--- config.mk ---
export PLATFORM = ihp-sg13g2
export DESIGN_NAME = fdma_reset_sched
export DESIGN_NICKNAME = d
export VERILOG_FILES = /design/src/rtl/fdma_reset_sched.sv
export SDC_FILE = /design/constraint.sdc
export NUM_CORES = 1
export LEC_CHECK = 0
export ABC_CLOCK_PERIOD_IN_PS = 1500
export BUFFER_PORTS_ARGS = -buffer_cell sg13g2_buf_2
export CAP_MARGIN = 25
export CORE_UTILIZATION = 40
export DETAILED_ROUTE_END_ITERATION = 16
export PLACE_DENSITY = 0.61
export SLEW_MARGIN = 30
export SYNTH_ARGS = -nofsm -noshare
export SYNTH_HDL_FRONTEND = slang
export SYNTH_SLANG_ARGS = --single-unit
--- constraint.sdc ---
create_clock -name i_Sys_clk -period 1.5 [get_ports i_Sys_clk]
set_input_delay 0.225 -clock i_Sys_clk [delete_from_list [all_inputs] [get_ports i_Sys_clk]]
set_output_delay 0.225 -clock i_Sys_clk [all_outputs]
set_load 0.05 [all_outputs]
--- src/rtl/fdma_reset_sched.sv ---
// Frame-synchronous reset scheduler: after each field-sync falling edge, holds and resets each enabled FDMA channel in turn.
// Optional macro FDMA_RST_SCHED_RESTART_EN: a falling edge seen during DELAY restarts the blanking delay.
module fdma_reset_sched #(
    parameter int CH_NUM       = 2,
    parameter int RST_DELAY    = 512,
    parameter int RST_PERIOD   = 30,
    parameter int IDLE_TIMEOUT = 1024
) (
    input  logic              i_Sys_clk,
    input  logic              i_Rst_n,
    input  logic              i_Field_sync,
    input  logic [CH_NUM-1:0] i_Ch_en,
    input  logic [CH_NUM-1:0] i_Ch_idle,
    output logic [CH_NUM-1:0] o_Ch_hold,
    output logic [CH_NUM-1:0] o_Axi_reset,
    output logic              o_Busy,
    output logic [7:0]        o_Timeout_cnt
);

    localparam int MAX_A   = (RST_DELAY > RST_PERIOD) ? RST_DELAY : RST_PERIOD;
    localparam int MAX_CNT = (MAX_A > IDLE_TIMEOUT) ? MAX_A : IDLE_TIMEOUT;
    localparam int CW      = $clog2(MAX_CNT + 1);
    localparam int IW      = $clog2(CH_NUM + 1);
    localparam int PW      = 2 ** IW;

    localparam logic [CW-1:0] DELAY_LAST = CW'(RST_DELAY - 1);
    localparam logic [CW-1:0] HOLD_LAST  = CW'(IDLE_TIMEOUT - 1);
    localparam logic [CW-1:0] RESET_LAST = CW'(RST_PERIOD - 1);
    localparam logic [IW-1:0] IDX_END    = IW'(CH_NUM);

    typedef enum logic [2:0] {
        S_IDLE,
        S_DELAY,
        S_SELECT,
        S_HOLD,
        S_RESET,
        S_RELEASE
    } state_t;

    state_t            state, state_next;
    logic [IW-1:0]     ch_idx, idx_next;
    logic [CW-1:0]     cnt, cnt_next;
    logic [7:0]        tmo_next;
    logic              sync_d1, sync_d2;
    logic              neg;
    logic [PW-1:0]     en_pad, idle_pad;
    logic [CH_NUM-1:0] ch_oh;

    assign neg = ~sync_d1 & sync_d2;

    // NOTE: every variable gets a default before the case so no path leaves it unassigned (no latches).
    always_comb begin
        state_next = state;
        idx_next   = ch_idx;
        cnt_next   = cnt;
        tmo_next   = o_Timeout_cnt;
        en_pad     = '0;
        idle_pad   = '0;
        en_pad[CH_NUM-1:0]   = i_Ch_en;
        idle_pad[CH_NUM-1:0] = i_Ch_idle;

        case (state)
            S_IDLE: begin
                if (neg) begin
                    state_next = S_DELAY;
                    cnt_next   = '0;
                    idx_next   = '0;
                end
            end
            S_DELAY: begin
                if (cnt == DELAY_LAST) begin
                    state_next = S_SELECT;
                    cnt_next   = '0;
                    idx_next   = '0;
                end else begin
                    cnt_next = cnt + CW'(1);
                end
`ifdef FDMA_RST_SCHED_RESTART_EN
                if (neg) begin
                    state_next = S_DELAY;
                    cnt_next   = '0;
                end
`endif
            end
            S_SELECT: begin
                if (ch_idx == IDX_END) begin
                    state_next = S_IDLE;
                end else if (en_pad[ch_idx]) begin
                    state_next = S_HOLD;
                    cnt_next   = '0;
                end else begin
                    idx_next = ch_idx + IW'(1);
                end
            end
            S_HOLD: begin
                // Idle wins over a coincident last count, so no timeout is logged then.
                if (idle_pad[ch_idx]) begin
                    state_next = S_RESET;
                    cnt_next   = '0;
                end else if (cnt == HOLD_LAST) begin
                    state_next = S_RESET;
                    cnt_next   = '0;
                    if (o_Timeout_cnt != 8'hFF)
                        tmo_next = o_Timeout_cnt + 8'd1;
                end else begin
                    cnt_next = cnt + CW'(1);
                end
            end
            S_RESET: begin
                if (cnt == RESET_LAST) begin
                    state_next = S_RELEASE;
                    cnt_next   = '0;
                end else begin
                    cnt_next = cnt + CW'(1);
                end
            end
            S_RELEASE: begin
                state_next = S_SELECT;
                idx_next   = ch_idx + IW'(1);
            end
            default: state_next = S_IDLE;
        endcase

        // Shifting past the top bit (idx == CH_NUM) yields zero, which is only used while IDLE.
        ch_oh = CH_NUM'(1) << idx_next;
    end

    // NOTE: sequential state uses non-blocking assignments so all flops update from pre-edge values.
    always_ff @(posedge i_Sys_clk) begin
        if (!i_Rst_n) begin
            state         <= S_IDLE;
            ch_idx        <= '0;
            cnt           <= '0;
            sync_d1       <= 1'b0;
            sync_d2       <= 1'b0;
            o_Ch_hold     <= '0;
            o_Axi_reset   <= '0;
            o_Busy        <= 1'b0;
            o_Timeout_cnt <= '0;
        end else begin
            state         <= state_next;
            ch_idx        <= idx_next;
            cnt           <= cnt_next;
            sync_d1       <= i_Field_sync;
            sync_d2       <= sync_d1;
            // Outputs are decoded from the next state so they align with the state's own cycles.
            o_Busy        <= (state_next != S_IDLE);
            o_Ch_hold     <= (state_next == S_HOLD || state_next == S_RESET) ? ch_oh : '0;
            o_Axi_reset   <= (state_next == S_RESET) ? ch_oh : '0;
            o_Timeout_cnt <= tmo_next;
        end
    end

endmodule

--- ihp-sg13g2_excerpts/config.mk ---
# From ihp-sg13g2/config.mk (excerpt)
# A value set with ?= is a default, which the design's own settings replace.
export DONT_USE_CELLS += \
sg13g2_lgcp_1 \
sg13g2_sighold \
sg13g2_slgcp_1 \
sg13g2_dfrbp_2
export CORE_MARGIN ?= 17.5
export PLACE_DENSITY ?= 0.65
export MIN_ROUTING_LAYER    ?= Metal2
export MAX_ROUTING_LAYER    ?= Metal5
--- ihp-sg13g2_excerpts/tech.lef ---
# From ihp-sg13g2/lef/sg13g2_tech.lef (excerpt)
LAYER Metal1
  TYPE ROUTING ;
  DIRECTION HORIZONTAL ;
  PITCH 0.42 ;
  WIDTH 0.16 ;
END Metal1
LAYER Metal2
  TYPE ROUTING ;
  DIRECTION VERTICAL ;
  PITCH 0.48 ;
  WIDTH 0.20 ;
END Metal2
LAYER Metal3
  TYPE ROUTING ;
  DIRECTION HORIZONTAL ;
  PITCH 0.42 ;
  WIDTH 0.20 ;
END Metal3
LAYER Metal4
  TYPE ROUTING ;
  DIRECTION VERTICAL ;
  PITCH 0.48 ;
  WIDTH 0.20 ;
END Metal4
LAYER Metal5
  TYPE ROUTING ;
  DIRECTION HORIZONTAL ;
  PITCH 0.42 ;
  WIDTH 0.20 ;
END Metal5
# From ihp-sg13g2/lef/sg13g2_stdcell.lef (excerpt)
SITE CoreSite
  CLASS CORE ;
  SIZE 0.48 BY 3.78 ;
END CoreSite
--- ihp-sg13g2_excerpts/setRC.tcl ---
# From ihp-sg13g2/setRC.tcl (excerpt)
# kohm/um and pF/um, for estimates until the routed wires are extracted.
set_layer_rc -layer Metal2 -resistance 2.53519E-03 -capacitance 1.69121E-04
set_layer_rc -layer Metal3 -resistance 1.54329E-03 -capacitance 1.82832E-04
set_layer_rc -layer Metal4 -resistance 6.31424E-04 -capacitance 1.66454E-04
set_layer_rc -layer Metal5 -resistance 6.84051E-04 -capacitance 8.57431E-05
set_wire_rc -signal -resistance 2.07259E-03 -capacitance 1.73072E-04
set_wire_rc -clock -resistance 2.48603E-03 -capacitance 1.44812E-04
--- ihp-sg13g2_excerpts/cells.lib ---
/* Parts of the Liberty data used for synthesis and timing (excerpt, values as in the source).
   Cells: for some kinds of gate, the type with the most instances after synthesis of the first run.
   Some cells of the worst setup path after synthesis of the first run are included. Delay tables
   are given for some arcs of that path. Of an arc's conditions, only those that set its delay on
   the path are kept. Further tables are examples, with their first few index points only. Other
   cells, attributes and tables are omitted. */
/* ihp-sg13g2/lib/sg13g2_stdcell_typ_1p20V_25C.lib */
library (sg13g2_stdcell_typ_1p20V_25C) {
  delay_model : table_lookup;
  capacitive_load_unit (1,pf);
  leakage_power_unit : "1pW";
  time_unit : "1ns";
  voltage_unit : "1V";
  nom_temperature : 25;
  nom_voltage : 1.2;
  operating_conditions (sg13g2_stdcell_typ_1p20V_25C) {
    process : 1;
    temperature : 25;
    voltage : 1.2;
  }
  lu_table_template (TIMING_DELAY_7x7ds1) {
    variable_1 : input_net_transition;
    variable_2 : total_output_net_capacitance;
  }
  power_lut_template (passive_POWER_7x1ds1) {
    variable_1 : input_transition_time;
  }
  cell (sg13g2_a21oi_1) {
    area : 9.072;
    cell_leakage_power : 114.477;
    pin (Y) {
      direction : "output";
      function : "!((A1*A2)+B1)";
      max_capacitance : 0.3;
    }
    pin (A1) {
      direction : "input";
      capacitance : 0.00301392;
    }
    pin (A2) {
      direction : "input";
      capacitance : 0.00304949;
    }
    pin (B1) {
      direction : "input";
      capacitance : 0.00287829;
    }
  }
  cell (sg13g2_and2_1) {
    area : 9.072;
    cell_leakage_power : 137.61;
    pin (X) {
      direction : "output";
      function : "(A*B)";
      max_capacitance : 0.3;
      timing () {
        related_pin : "B";
        timing_sense : positive_unate;
        timing_type : combinational;
        cell_fall (TIMING_DELAY_7x7ds1) {
          index_1 ("0.0186, 0.0966, 0.174, 0.3294, 0.6408, 1.263, 2.5074");
          index_2 ("0.001, 0.0234, 0.039, 0.0648, 0.108, 0.18, 0.3");
          values ( \
            "0.0614448, 0.117965, 0.153018, 0.210706, 0.306659, 0.466508, 0.732921", \
            "0.0973659, 0.155017, 0.190214, 0.247848, 0.344, 0.503835, 0.770086", \
            "0.120862, 0.179861, 0.215178, 0.272913, 0.36892, 0.528953, 0.795142", \
            "0.154212, 0.216689, 0.252002, 0.309939, 0.406068, 0.566132, 0.832455", \
            "0.199945, 0.269128, 0.304506, 0.362277, 0.458214, 0.618285, 0.88465", \
            "0.256306, 0.336777, 0.373573, 0.431159, 0.526749, 0.68673, 0.952606", \
            "0.325908, 0.424188, 0.463893, 0.524454, 0.62005, 0.77953, 1.04597" \
          );
        }
      }
    }
    pin (A) {
      direction : "input";
      capacitance : 0.00254256;
    }
    pin (B) {
      direction : "input";
      capacitance : 0.00253612;
    }
  }
  cell (sg13g2_dfrbpq_1) {
    area : 48.9888;
    cell_leakage_power : 510.516;
    pin (Q) {
      direction : "output";
      function : "IQ";
      max_capacitance : 0.3;
    }
    pin (CLK) {
      direction : "input";
      capacitance : 0.00276968;
      internal_power () {
        rise_power (passive_POWER_7x1ds1) {
          index_1 ("0.0186, 0.0966, 0.174");
          values ( \
            "0.0110468, 0.0106605, 0.0106869" \
          );
        }
      }
    }
    pin (D) {
      direction : "input";
      capacitance : 0.00141962;
    }
    pin (RESET_B) {
      direction : "input";
      capacitance : 0.00508666;
    }
    ff (IQ,IQN) {
      clear : "RESET_B'";
      clocked_on : "CLK";
      next_state : "D";
    }
  }
  cell (sg13g2_nand2_1) {
    area : 7.2576;
    cell_leakage_power : 81.2456;
    pin (Y) {
      direction : "output";
      function : "!(A*B)";
      max_capacitance : 0.3;
    }
    pin (A) {
      direction : "input";
      capacitance : 0.00288593;
    }
    pin (B) {
      direction : "input";
      capacitance : 0.00297812;
    }
  }
  cell (sg13g2_nand3_1) {
    area : 9.072;
    pin (Y) {
      direction : "output";
      function : "!(A*B*C)";
      max_capacitance : 0.3;
      timing () {
        related_pin : "B";
        timing_sense : negative_unate;
        timing_type : combinational;
        cell_fall (TIMING_DELAY_7x7ds1) {
          index_1 ("0.0186, 0.0966, 0.174, 0.3294, 0.6408, 1.263, 2.5074");
          index_2 ("0.001, 0.0234, 0.039, 0.0648, 0.108, 0.18, 0.3");
          values ( \
            "0.0533148, 0.188643, 0.281644, 0.435409, 0.692412, 1.12095, 1.83511", \
            "0.0793009, 0.223065, 0.316535, 0.470481, 0.727995, 1.15692, 1.87092", \
            "0.0964369, 0.254611, 0.349713, 0.504202, 0.761771, 1.19054, 1.9057", \
            "0.119542, 0.308527, 0.411013, 0.569884, 0.82877, 1.25777, 1.97299", \
            "0.151558, 0.395689, 0.514605, 0.689952, 0.960926, 1.39386, 2.10871", \
            "0.19783, 0.52577, 0.675432, 0.886294, 1.19177, 1.65365, 2.38264", \
            "0.268195, 0.709684, 0.911292, 1.18024, 1.55747, 2.09096, 2.88425" \
          );
        }
      }
    }
    pin (A) {
      direction : "input";
      capacitance : 0.00287977;
    }
    pin (B) {
      direction : "input";
      capacitance : 0.00300949;
    }
    pin (C) {
      direction : "input";
      capacitance : 0.00297917;
    }
  }
  cell (sg13g2_nor2_1) {
    area : 7.2576;
    cell_leakage_power : 82.9235;
    pin (Y) {
      direction : "output";
      function : "!(A+B)";
      max_capacitance : 0.3;
    }
    pin (A) {
      direction : "input";
      capacitance : 0.00304068;
    }
    pin (B) {
      direction : "input";
      capacitance : 0.00291906;
    }
  }
  cell (sg13g2_xnor2_1) {
    area : 14.5152;
    pin (Y) {
      direction : "output";
      function : "!(A^B)";
      max_capacitance : 0.3;
      timing () {
        related_pin : "B";
        timing_sense : positive_unate;
        timing_type : combinational;
        when : "A";
        cell_fall (TIMING_DELAY_7x7ds1) {
          index_1 ("0.0186, 0.0966, 0.174, 0.3294, 0.6408, 1.263, 2.5074");
          index_2 ("0.001, 0.0234, 0.039, 0.0648, 0.108, 0.18, 0.3");
          values ( \
            "0.0719399, 0.16319, 0.226812, 0.332832, 0.510714, 0.807499, 1.30246", \
            "0.103958, 0.197621, 0.261463, 0.36738, 0.544958, 0.841922, 1.3369", \
            "0.124748, 0.219568, 0.283388, 0.389361, 0.566959, 0.863857, 1.35867", \
            "0.154555, 0.252014, 0.315671, 0.421833, 0.598694, 0.895938, 1.39053", \
            "0.19492, 0.296388, 0.360298, 0.466335, 0.643191, 0.939194, 1.43381", \
            "0.244924, 0.354675, 0.419307, 0.524735, 0.701758, 0.997893, 1.49123", \
            "0.304219, 0.432399, 0.497355, 0.60497, 0.782212, 1.07803, 1.5721" \
          );
        }
      }
    }
    pin (A) {
      direction : "input";
      capacitance : 0.00562179;
    }
    pin (B) {
      direction : "input";
      capacitance : 0.00508831;
    }
  }
}
Use of the excerpt's cells after synthesis of the first run
Cells by type
  dfrbpq_1: number 31, area of all instances 1518.7 µm²
  and2_1: number 20, area of all instances 181.4 µm²
  nor2_1: number 17, area of all instances 123.4 µm²
  nand2_1: number 15, area of all instances 108.9 µm²
  nand3_1: number 12, area of all instances 108.9 µm²
  a21oi_1: number 11, area of all instances 99.8 µm²
  xnor2_1: number 7, area of all instances 101.6 µm²
  types not in the excerpt (24): number 90, area of all instances 1021.3 µm²
  total: number 203, area of all instances 3263.9 µm²

Cell delays on the worst setup path before layout of the first run
Ideal clock, no wire load.
Start of the path
  path type: register -> register
  launch clock arrival: 0.0000 ns
Arcs
  dfrbpq_1: timing arc CLK -> Q, transitions rise -> rise, slew at the input 0.0000 ns, load capacitance 0.0267 pF, arc delay 0.2217 ns
  nand3_1: timing arc B -> Y, transitions rise -> fall, slew at the input 0.1165 ns, load capacitance 0.0110 pF, arc delay 0.1498 ns
  nor4_2: timing arc B -> Y, transitions fall -> rise, slew at the input 0.1215 ns, load capacitance 0.0082 pF, arc delay 0.1810 ns
  and3_1: timing arc C -> X, transitions rise -> rise, slew at the input 0.1361 ns, load capacitance 0.0039 pF, arc delay 0.1524 ns
  buf_4: timing arc A -> X, transitions rise -> rise, slew at the input 0.0368 ns, load capacitance 0.0207 pF, arc delay 0.0967 ns
  nand4_1: timing arc D -> Y, transitions rise -> fall, slew at the input 0.0385 ns, load capacitance 0.0051 pF, arc delay 0.1220 ns
  xnor2_1: timing arc B -> Y, transitions fall -> fall, slew at the input 0.1318 ns, load capacitance 0.0025 pF, arc delay 0.1196 ns
  and2_1: timing arc B -> X, transitions fall -> fall, slew at the input 0.0587 ns, load capacitance 0.0014 pF, arc delay 0.0810 ns
At the end point
  data arrival time: 1.1244 ns
  required time: 1.3829 ns
  setup slack: 0.2585 ns

==> impl_metrics.toml, run 1 <==
[setup_path]
path_cells = "nand3_1 > nor4_2 > and3_1 > nand4_1 > xnor2_1 > and2_1"
critical_path.top_delay_family = "simple AND/OR/NAND/NOR gates"
cp-end-kind = "flop"
worstSetupPathType = "flop to flop"
cp_slowest_cell = "and3_1"
crit_arrival_ns = 1.49
critPathBufInv = 0
required_ns = 1.61
critPathMaxFanout = 6
start_kind = "flop"
max_stage_delay_ns = 0.25

[global_route]
grt-ovfl-total = 0
grt_max_degree = 9
grt_pass1_wl_mm = 8.51
grtUsageTotal_pct = 4.95
grt_pass1_vias = 1512
antenna_found_initial = 0

[placed_design]
portBuffers = 19
dp_hpwl_mm = 4.00
gp_congestion = 0.466
pre_cts_slack_ns = 0.128

[flow_run]
maxCapViolCount = 0

[die]
num_rows = 23
start_util_pct = 41.8
nWellTaps = 0
ios = 20
die_area_sq_um = 15700
core-area_sq_um = 7800
die_h_um = 125
die_width_um = 125

[layout]
final_util_pct = 48.4
multi_input_area_sq_um = 1610
nets = 274
area_delta_synth_final_pct = 15.8
nFillCells = 488
diodes = 0
seq_area_sq_um = 1520
layout-drive-gt1-share_pct = 10.9

[timing]
fin_ws_ns = 0.123
rsz0062_at_grt = "no"
fin_crit_ns = 1.38
max_freq_ghz = 0.726
hold_viol = 0
slew_viol_final = 0
finClkSkew_ns = 0.00714
fanout_violations = 0
maxSlewHeadroom_pct = 87.1
setup-violations-final = 0
fin_crit_sh_pct = 91.8
worstMarginPinSlew_ns = 0.324
hold_slack_ns = 0.156
fin_tns_setup_ns = 0

[clock_tree]
cts_tree = "done"
cts_resized = 0
postCtsSetupRepairBufs = 0
cts_root_buffer = "buf_4"
clkLatencyLatePin_ns = 0.22
clock-sinks = 31
clock_tree.buffer_depth = 2
ctsHtreeMaxLevel = 3
path_clk_slew_ns = 0.04
cts_hold_buf = 0
cts_buffers = 9

[synth]
synthDistinctLibCells = 31
ys.flop_type = "dfrbpq_1"
yosysWarnings = 1
seq_area_frac_synth_pct = 46.5
syn_area_sq_um = 3260
syn_inst = 203
yosys_register_bits = 31
avgSynthCellArea_sq_um = 16.1

[power_and_ir_drop]
power_density_nw_per_um2 = 427
peakVddDrop_mv = 3.54
leakage_uw = 0.260

[drt]
ant_nets = 0
drtIter0Drc = 62
vias = 1460
drc = 0
wl_metal2_mm = 2.67
metal3_length_mm = 2.39
post_drt_wl_per_cell_um = 19.2
dr.pass1.iters = 4
postRouteWirelength_mm = 5.12
routed_via_density = 5.49
wl_metal4_um = 59

[hold_path]
min_path_type = "input port to flop"

[outcome]
status = "finished, final reports clean"
-- layout make-up --
type,count,share of cell area [%]
multi-input cells,157,42.5
flip-flops and latches,31,40.2
repair buffers,31,6.87
tie cells,31,5.95
clock buffers,9,3.46
inverters,6,0.864
clock inverters,1,0.144
-- layer usage --
metal	GRT usage [%]	vias to the layer above	share of wire, %
Metal1	-	826	-
Metal2	11.9	624	52
Metal3	8.33	10	47
Metal4	0	0	1.2
Metal5	0	-	0
-- placed cells by master (no fill, tap or decap), types with 9 or more instances in the layout --
cell      instances
buf_2            19
xor2_1            9
tiehi            31
and2_1           20
o21ai_1           9
buf_1            12
buf_4             9
dfrbpq_1         31
nand4_1           9
nand3_1          12
nor2_1           17
nor2b_1           9
nand2_1          15
a21oi_1          11
-- where the power goes --
group	internal (uW)	switching (uW)
registers	1130	4.58
clock network	221	188
logic	26.8	45.6
total	1370	238
-- metrics by stage --
stage               std cells  cell area (sq um)  total power, uW
floorplan                 233               3480             1200
global placement          256               3640             1220
detailed placement        256               3640             1210
CTS                       266               3780             1630
global route              266               3780             1680
finish                    266               3780             1610
-- cells by family (layout without fill, tap and decap cells) --
family          after synthesis  count (layout)  synth area share [%]
flops                        31              31                  46.5
compound gates               31              31                  9.67
xor+xnor                     16              16                  7.12
mux                           4               4                  2.22
simple gates                106             106                  30.2
buf+inv                      14              47                  4.00
other cells                   1              31                 0.222
-- state kept, by name, indices dropped and copies added (netlist names) --
| name | cells |
|---|---|
| state | 3 |
| o_Timeout_cnt | 8 |
| sync_d2 | 1 |
| o_Axi_reset | 2 |
| sync_d1 | 1 |
| o_Busy | 1 |
| cnt | 11 |
| o_Ch_hold | 2 |
| ch_idx | 2 |
-- path summary, 6_finish.rpt --
path | from | cells past startpoint | to | slack [ns]
worst max-delay path | cnt[2] | 6 | o_Timeout_cnt[3] | 0.12
worst min-delay path | i_Field_sync | 2 | sync_d1 | 0.16
worst max register to register | cnt[2] | 6 | o_Timeout_cnt[3] | 0.12
worst min register to register | sync_d1 | 1 | sync_d2 | 0.29
-- cells in the mapped netlist (all sizes together) (8+ instances only) --
cell    count  area (sq um)
nand3      12           109
nor2b       9          81.6
buf         8          98.0
and2       20           181
xor2        9           131
nand2      15           109
nor2       17           123
dfrbpq     31          1520
nand4       9          98.0
o21ai       9          81.6
a21oi      11          99.8
Power figures use the tool's default switching activity.
==> run 2, diff against run 1 <==
ABC_AREA = 1   (was not set)
ABC_CLOCK_PERIOD_IN_PS = 1300   (was 1500)
clock period = 1.3 ns   (was 1.5 ns; I/O delays follow)
==> run 2 against run 1 <==
Synthesized cell count grew 7.4%. Power grew 14%. Largest cell class is now registers. Maximum frequency grew 14%. Clock-buffer cell count is the same. Worst setup slack lost 0.032 ns. Highest routed layer unchanged.
==> impl_metrics.toml, run 2 <==
[outcome]
status = "finished, final reports clean"

[clock_tree]
clock_tree.buffer_depth = 2
cts_tree = "done"
cts_buffers = 9
ctsHtreeMaxLevel = 3
cts_root_buffer = "buf_4"
path_clk_slew_ns = 0.04
clkLatencyLatePin_ns = 0.22
clock-sinks = 31
cts_hold_buf = 0

[layout]
fin_area_sq_um = 3760
largestRegisters = "cnt: 11 flops, o_Timeout_cnt: 8 flops, state: 3 flops"
area_delta_synth_final_pct = 22.5
regMostFlops = "cnt"
final_cell_mix = "38 x nor2_1, 31 x tiehi, 27 x inv_1, 25 x nand2_1, 23 x dfrbpq_1"
mostFrequentLayoutCell = "nor2_1"
instances_no_fill = 293
diodes = 0
layout-drive-gt1-share_pct = 23.2
largest_register_ffs = 11
nets = 301

[setup_path]
regToRegSetupSlack_ns = 0.09
cp_slowest_cell = "dfrbpq_2"
crit_arrival_ns = 1.30
cp-end-kind = "flop"
max_stage_delay_ns = 0.20
path_cells = "inv_2 > nor3_2 > nand3_1 > o21ai_1 > nand2_1 > nor2_2 > nand3_1 > a21oi_1"
worstSetupPathType = "flop to flop"
crit_path_frequent_cell = "nand3_1"
critPathMaxFanout = 4
required_ns = 1.39
critPathBufInv = 1
r2r_start = "cnt[6]"
critical_path.top_delay_family = "simple AND/OR/NAND/NOR gates"
reg2reg_depth = 8
start_kind = "flop"
rr_endpoint = "o_Ch_hold[0]"

[power_and_ir_drop]
peakVddDrop_mv = 2.71
leakage_uw = 0.225
total_power_uw = 1840
power_density_nw_per_um2 = 491

[flow_run]
maxCapViolCount = 0

[timing]
rsz0062_at_grt = "yes"
hold_viol = 0
worstMarginPinSlew_ns = 0.232
finClkSkew_ns = 0.00407
fin_crit_sh_pct = 93.0
fanout_violations = 0
max_freq_ghz = 0.827
maxSlewHeadroom_pct = 90.7
setup-violations-final = 0
slew_viol_final = 0
hold_slack_ns = 0.120
fin_crit_ns = 1.21
fin_tns_setup_ns = 0

[hold_path]
hold_end = "sync_d1"
min_path_type = "input port to flop"
whs_path_depth = 3
min_from = "i_Field_sync"

[die]
die_width_um = 123
num_rows = 22
die_area_sq_um = 15000
nWellTaps = 0
die_h_um = 123
start_util_pct = 42.5
core-area_sq_um = 7220
ios = 20

[synth]
synthDistinctLibCells = 29
synth_common_cells = "41 x nor2_1, 31 x dfrbpq_1, 28 x inv_1, 28 x nand2_1, 15 x a21oi_1"
ys.flop_type = "dfrbpq_1"
synth.area.top_cells = "dfrbpq_1 49%, nor2_1 9.7%, nand2_1 6.6%"
seq_area_frac_synth_pct = 49.5
yosysTopAreaCell = "dfrbpq_1"
yosysTopAreaCellShare_pct = 49.5
yosys_register_bits = 31
yosysWarnings = 1
avgSynthCellArea_sq_um = 14.1
yosys.cell_count.top_type = "nor2_1"
syn_area_sq_um = 3070
syn_inst = 218

[placed_design]
postPlaceCellArea_sq_um = 3510
dpl.cell_count = 274
dp_hpwl_mm = 3.84
gp_congestion = 0.467
portBuffers = 19

[drt]
drc = 0
wl_metal4_um = 39
vias = 1425
routed_via_density = 4.86
dr.pass1.iters = 4
post_drt_wl_per_cell_um = 16.7
wl_metal2_mm = 2.72
drtIter0Drc = 62
ant_nets = 0
postRouteWirelength_mm = 4.89
metal3_length_mm = 2.13

[global_route]
grt_max_degree = 9
grtUsageTotal_pct = 4.73
grt-ovfl-total = 0
antenna_found_initial = 0
grt_pass1_wl_mm = 7.86
grt_pass1_vias = 1441
-- run 2: cell types whose count changed in the layout (fill, tap and decap cells not counted), sizes merged, moves of 6 or more --
cell,before,now
buf,40,46
xor2,9,0
xnor2,7,1
nand2,15,35
nand4,9,2
nor3,2,15
and2,20,2
nor2,17,45
inv,7,31
-- run 2: repair_timing --
item / 4_1_cts / 5_1_grt
setup buffers: 0 / 9
resized for setup: 0 / 18
setup endpoints to repair: 0 / 20
endpoints found under the hold margin: 0 / 0
-- run 2: where the power goes --
| group | internal [uW] | total (uW) | switching (uW) |
|---|---|---|---|
| Clock | 255 | 469 | 214 |
| Sequential | 1300 | 1300 | 2.75 |
| Combinational | 23.1 | 72.4 | 49.3 |
| Total | 1580 | 1840 | 266 |
-- run 2: final cells by class --
class	instances	area, sq um
Clock buffer	9	131
Sequential cell	31	1530
Clock inverter	1	5.44
Fill cell	455	3470
Timing Repair Buffer	37	305
Inverter	30	171
Multi-Input combinational cell	154	1390
Tie cell	31	225
-- run 2: worst min-delay path, cell delays in order --
cell     delay [ns]
buf_2          0.06
nand2_1        0.03
inv_1          0.02
-- run 2: worst max-delay path by stage --
stage | startpoint | end | slack, ns | cells after the start
5_1_grt | cnt[6] | o_Axi_reset[0] | -0.06 | 8
3_5_place_dp | i_Ch_idle[1] | o_Timeout_cnt[5] | 0.05 | 11
2_1_floorplan | o_Timeout_cnt[2] | o_Timeout_cnt[5] | 0.20 | 10
3_3_place_gp | i_Ch_idle[1] | o_Timeout_cnt[5] | 0.06 | 11
4_1_cts | ch_idx[0] | o_Timeout_cnt[5] | 0.06 | 9
6_report | cnt[6] | o_Ch_hold[0] | 0.09 | 8
-- run 2: through the flow --
step                      setup WS, ns  util, %
final                           0.0908     52.0
after global routing           -0.0647     52.0
after CTS                       0.0557     50.5
after detailed placement        0.0465     48.6
after global placement          0.0569     48.6
after floorplan                  0.200        -
-- run 2: logic make-up (layout without fill, tap and decap cells) --
kind of cell / after synthesis / in the layout / synth area share, %
flip-flops: 31 / 31 / 49.5
AO/OA/AOI/OAI: 28 / 28 / 8.51
XOR/XNOR: 1 / 1 / 0.473
other: 1 / 31 / 0.237
AND/OR/NAND/NOR: 125 / 125 / 35.4
buffers and inverters: 32 / 77 / 5.91
-- run 2: layer usage --
metal	global-route usage, %	share of wire (%)	vias to the layer above
Metal5	0	0	-
Metal4	0	0.80	0
Metal3	7.93	44	16
Metal2	11.4	56	570
Metal1	-	-	839
==> run 3, diff against run 2 <==
BUFFER_PORTS_ARGS = -buffer_cell sg13g2_buf_1   (was -buffer_cell sg13g2_buf_2)
==> run 3 against run 2 <==
Maximum frequency decreased by 0.22%. Die area unchanged. Critical endpoint is now o_Ch_hold[1]. Highest routed layer unchanged. Critical path type unchanged. Non-clock buffer count increased by 9. Power increased by 0.40%.
==> impl_metrics.toml, run 3 (synthesis results as in run 2) <==
[drt]
dr.pass1.iters = 6
ant_nets = 0
drc = 0
vias = 1524
routed_via_density = 5.05
postRouteWirelength_mm = 5.12
drtIter0Drc = 39
post_drt_wl_per_cell_um = 17.0

[placed_design]
dp_hpwl_mm = 3.89
dpl.cell_count = 274
gp_congestion = 0.465
pre_cts_slack_ns = -0.00768
portBuffers = 19
postPlaceCellArea_sq_um = 3470

[timing]
fin_ws_ns = 0.0881
rsz0062_at_grt = "yes"
fanout_violations = 0
fin_tns_setup_ns = 0
setup-violations-final = 0
maxSlewHeadroom_pct = 90.9
fin_crit_sh_pct = 93.2
finClkSkew_ns = 0.0139
hold_viol = 0
hold_slack_ns = 0.115
slew_viol_final = 0
max_freq_ghz = 0.825
fin_crit_ns = 1.21
worstMarginPinSlew_ns = 0.228

[setup_path]
max_stage_delay_ns = 0.20
critPathBufInv = 1
crit_path_frequent_cell = "nand3_1"
cp-end-kind = "flop"
crit_arrival_ns = 1.30
required_ns = 1.39
worstSetupPathType = "flop to flop"
critical_path.top_delay_family = "simple AND/OR/NAND/NOR gates"
cp_slowest_cell = "dfrbpq_2"
critPathMaxFanout = 4
path_cells = "inv_4 > nor3_2 > nand3_1 > o21ai_1 > nand2_1 > nor2_2 > nand3_1 > a21oi_1"
start_kind = "flop"

[layout]
final_cell_mix = "45 x buf_1, 38 x nor2_1, 31 x tiehi, 27 x inv_1, 27 x nand2_1"
largestRegisters = "cnt: 11 flops, o_Timeout_cnt: 8 flops, state: 3 flops"
area_delta_synth_final_pct = 23.8
fin_area_sq_um = 3800
nets = 310
diodes = 0
layout-drive-gt1-share_pct = 16.2
mostFrequentLayoutCell = "buf_1"
nFillCells = 449
regMostFlops = "cnt"
largest_register_ffs = 11
instances_no_fill = 302

[clock_tree]
clkLatencyLatePin_ns = 0.23
cts_tree = "done"
clock_tree.buffer_depth = 2
ctsHtreeMaxLevel = 3
path_clk_slew_ns = 0.04
cts_buffers = 9
cts_root_buffer = "buf_4"
clock-sinks = 31
cts_hold_buf = 0

[die]
nWellTaps = 0
start_util_pct = 42.5
core-area_sq_um = 7220
num_rows = 22
ios = 20
die_width_um = 123
die_h_um = 123
die_area_sq_um = 15000

[flow_run]
maxCapViolCount = 0

[global_route]
grt_pass1_wl_mm = 8.28
grt_pass1_vias = 1528
grtUsageTotal_pct = 4.89
grt-ovfl-total = 0
antenna_found_initial = 0
grt_max_degree = 9

[power_and_ir_drop]
power_density_nw_per_um2 = 487
peakVddDrop_mv = 4.34
leakage_uw = 0.221

[outcome]
status = "finished, final reports clean"

[hold_path]
min_path_type = "input port to flop"
[run 3: cell count changes in the layout (fill, tap and decap cells not counted), moves of 2 or more]
cell	before	now
buf_1	17	45
buf_2	20	0
nand2_1	25	27
nand2_2	10	8
[run 3: what timing repair did]
item                                    CTS  global route
pin swaps                                 0            13
endpoints found under the setup margin    5            19
setup buffers                             1            17
resized for setup                         0            18
[run 3: worst register-to-register path: cells and delay by family, from the launching register on]
family | cells | stage delay (ns)
buffers and inverters | 1 | 0.03
and+or+nand+nor | 5 | 0.56
AOI/OAI and AO/OA | 2 | 0.30
DFF | 1 | 0.20
[run 3: path summary, 6_finish.rpt]
path / slack, ns / from / endpoint / cells past startpoint
worst max-delay path: 0.09 / cnt[6] / o_Ch_hold[1] / 8
worst min-delay path: 0.12 / i_Field_sync / sync_d1 / 3
worst max register to register: 0.09 / cnt[6] / o_Ch_hold[1] / 8
worst min register to register: 0.27 / sync_d1 / sync_d2 / 2
[run 3: power breakdown]
group	switching, uW	internal (uW)	total, uW
Clock	222	255	477
Combinational	49.8	21.5	71.4
Sequential	3.22	1300	1300
[run 3: stage by stage]
step	total power, uW	utilization, %
floorplan	1360	-
global placement	1380	48.1
detailed placement	1380	48.1
CTS	1860	50.2
global route	1920	52.6
finish	1850	52.6
[run 3: cell type report]
type,instances,area (sq um),share of cell area (%)
flip-flops and latches,31,1530,40.4
multi-input cells,154,1390,36.5
repair buffers,46,341,8.98
tie cells,31,225,5.92
inverters,30,174,4.59
clock buffers,9,131,3.44
clock inverters,1,5.44,0.143
[run 3: layer usage]
metal,track usage [%],wire length [um]
Metal5,0,0
Metal4,0,96
Metal3,7.95,2270
Metal2,12.1,2750
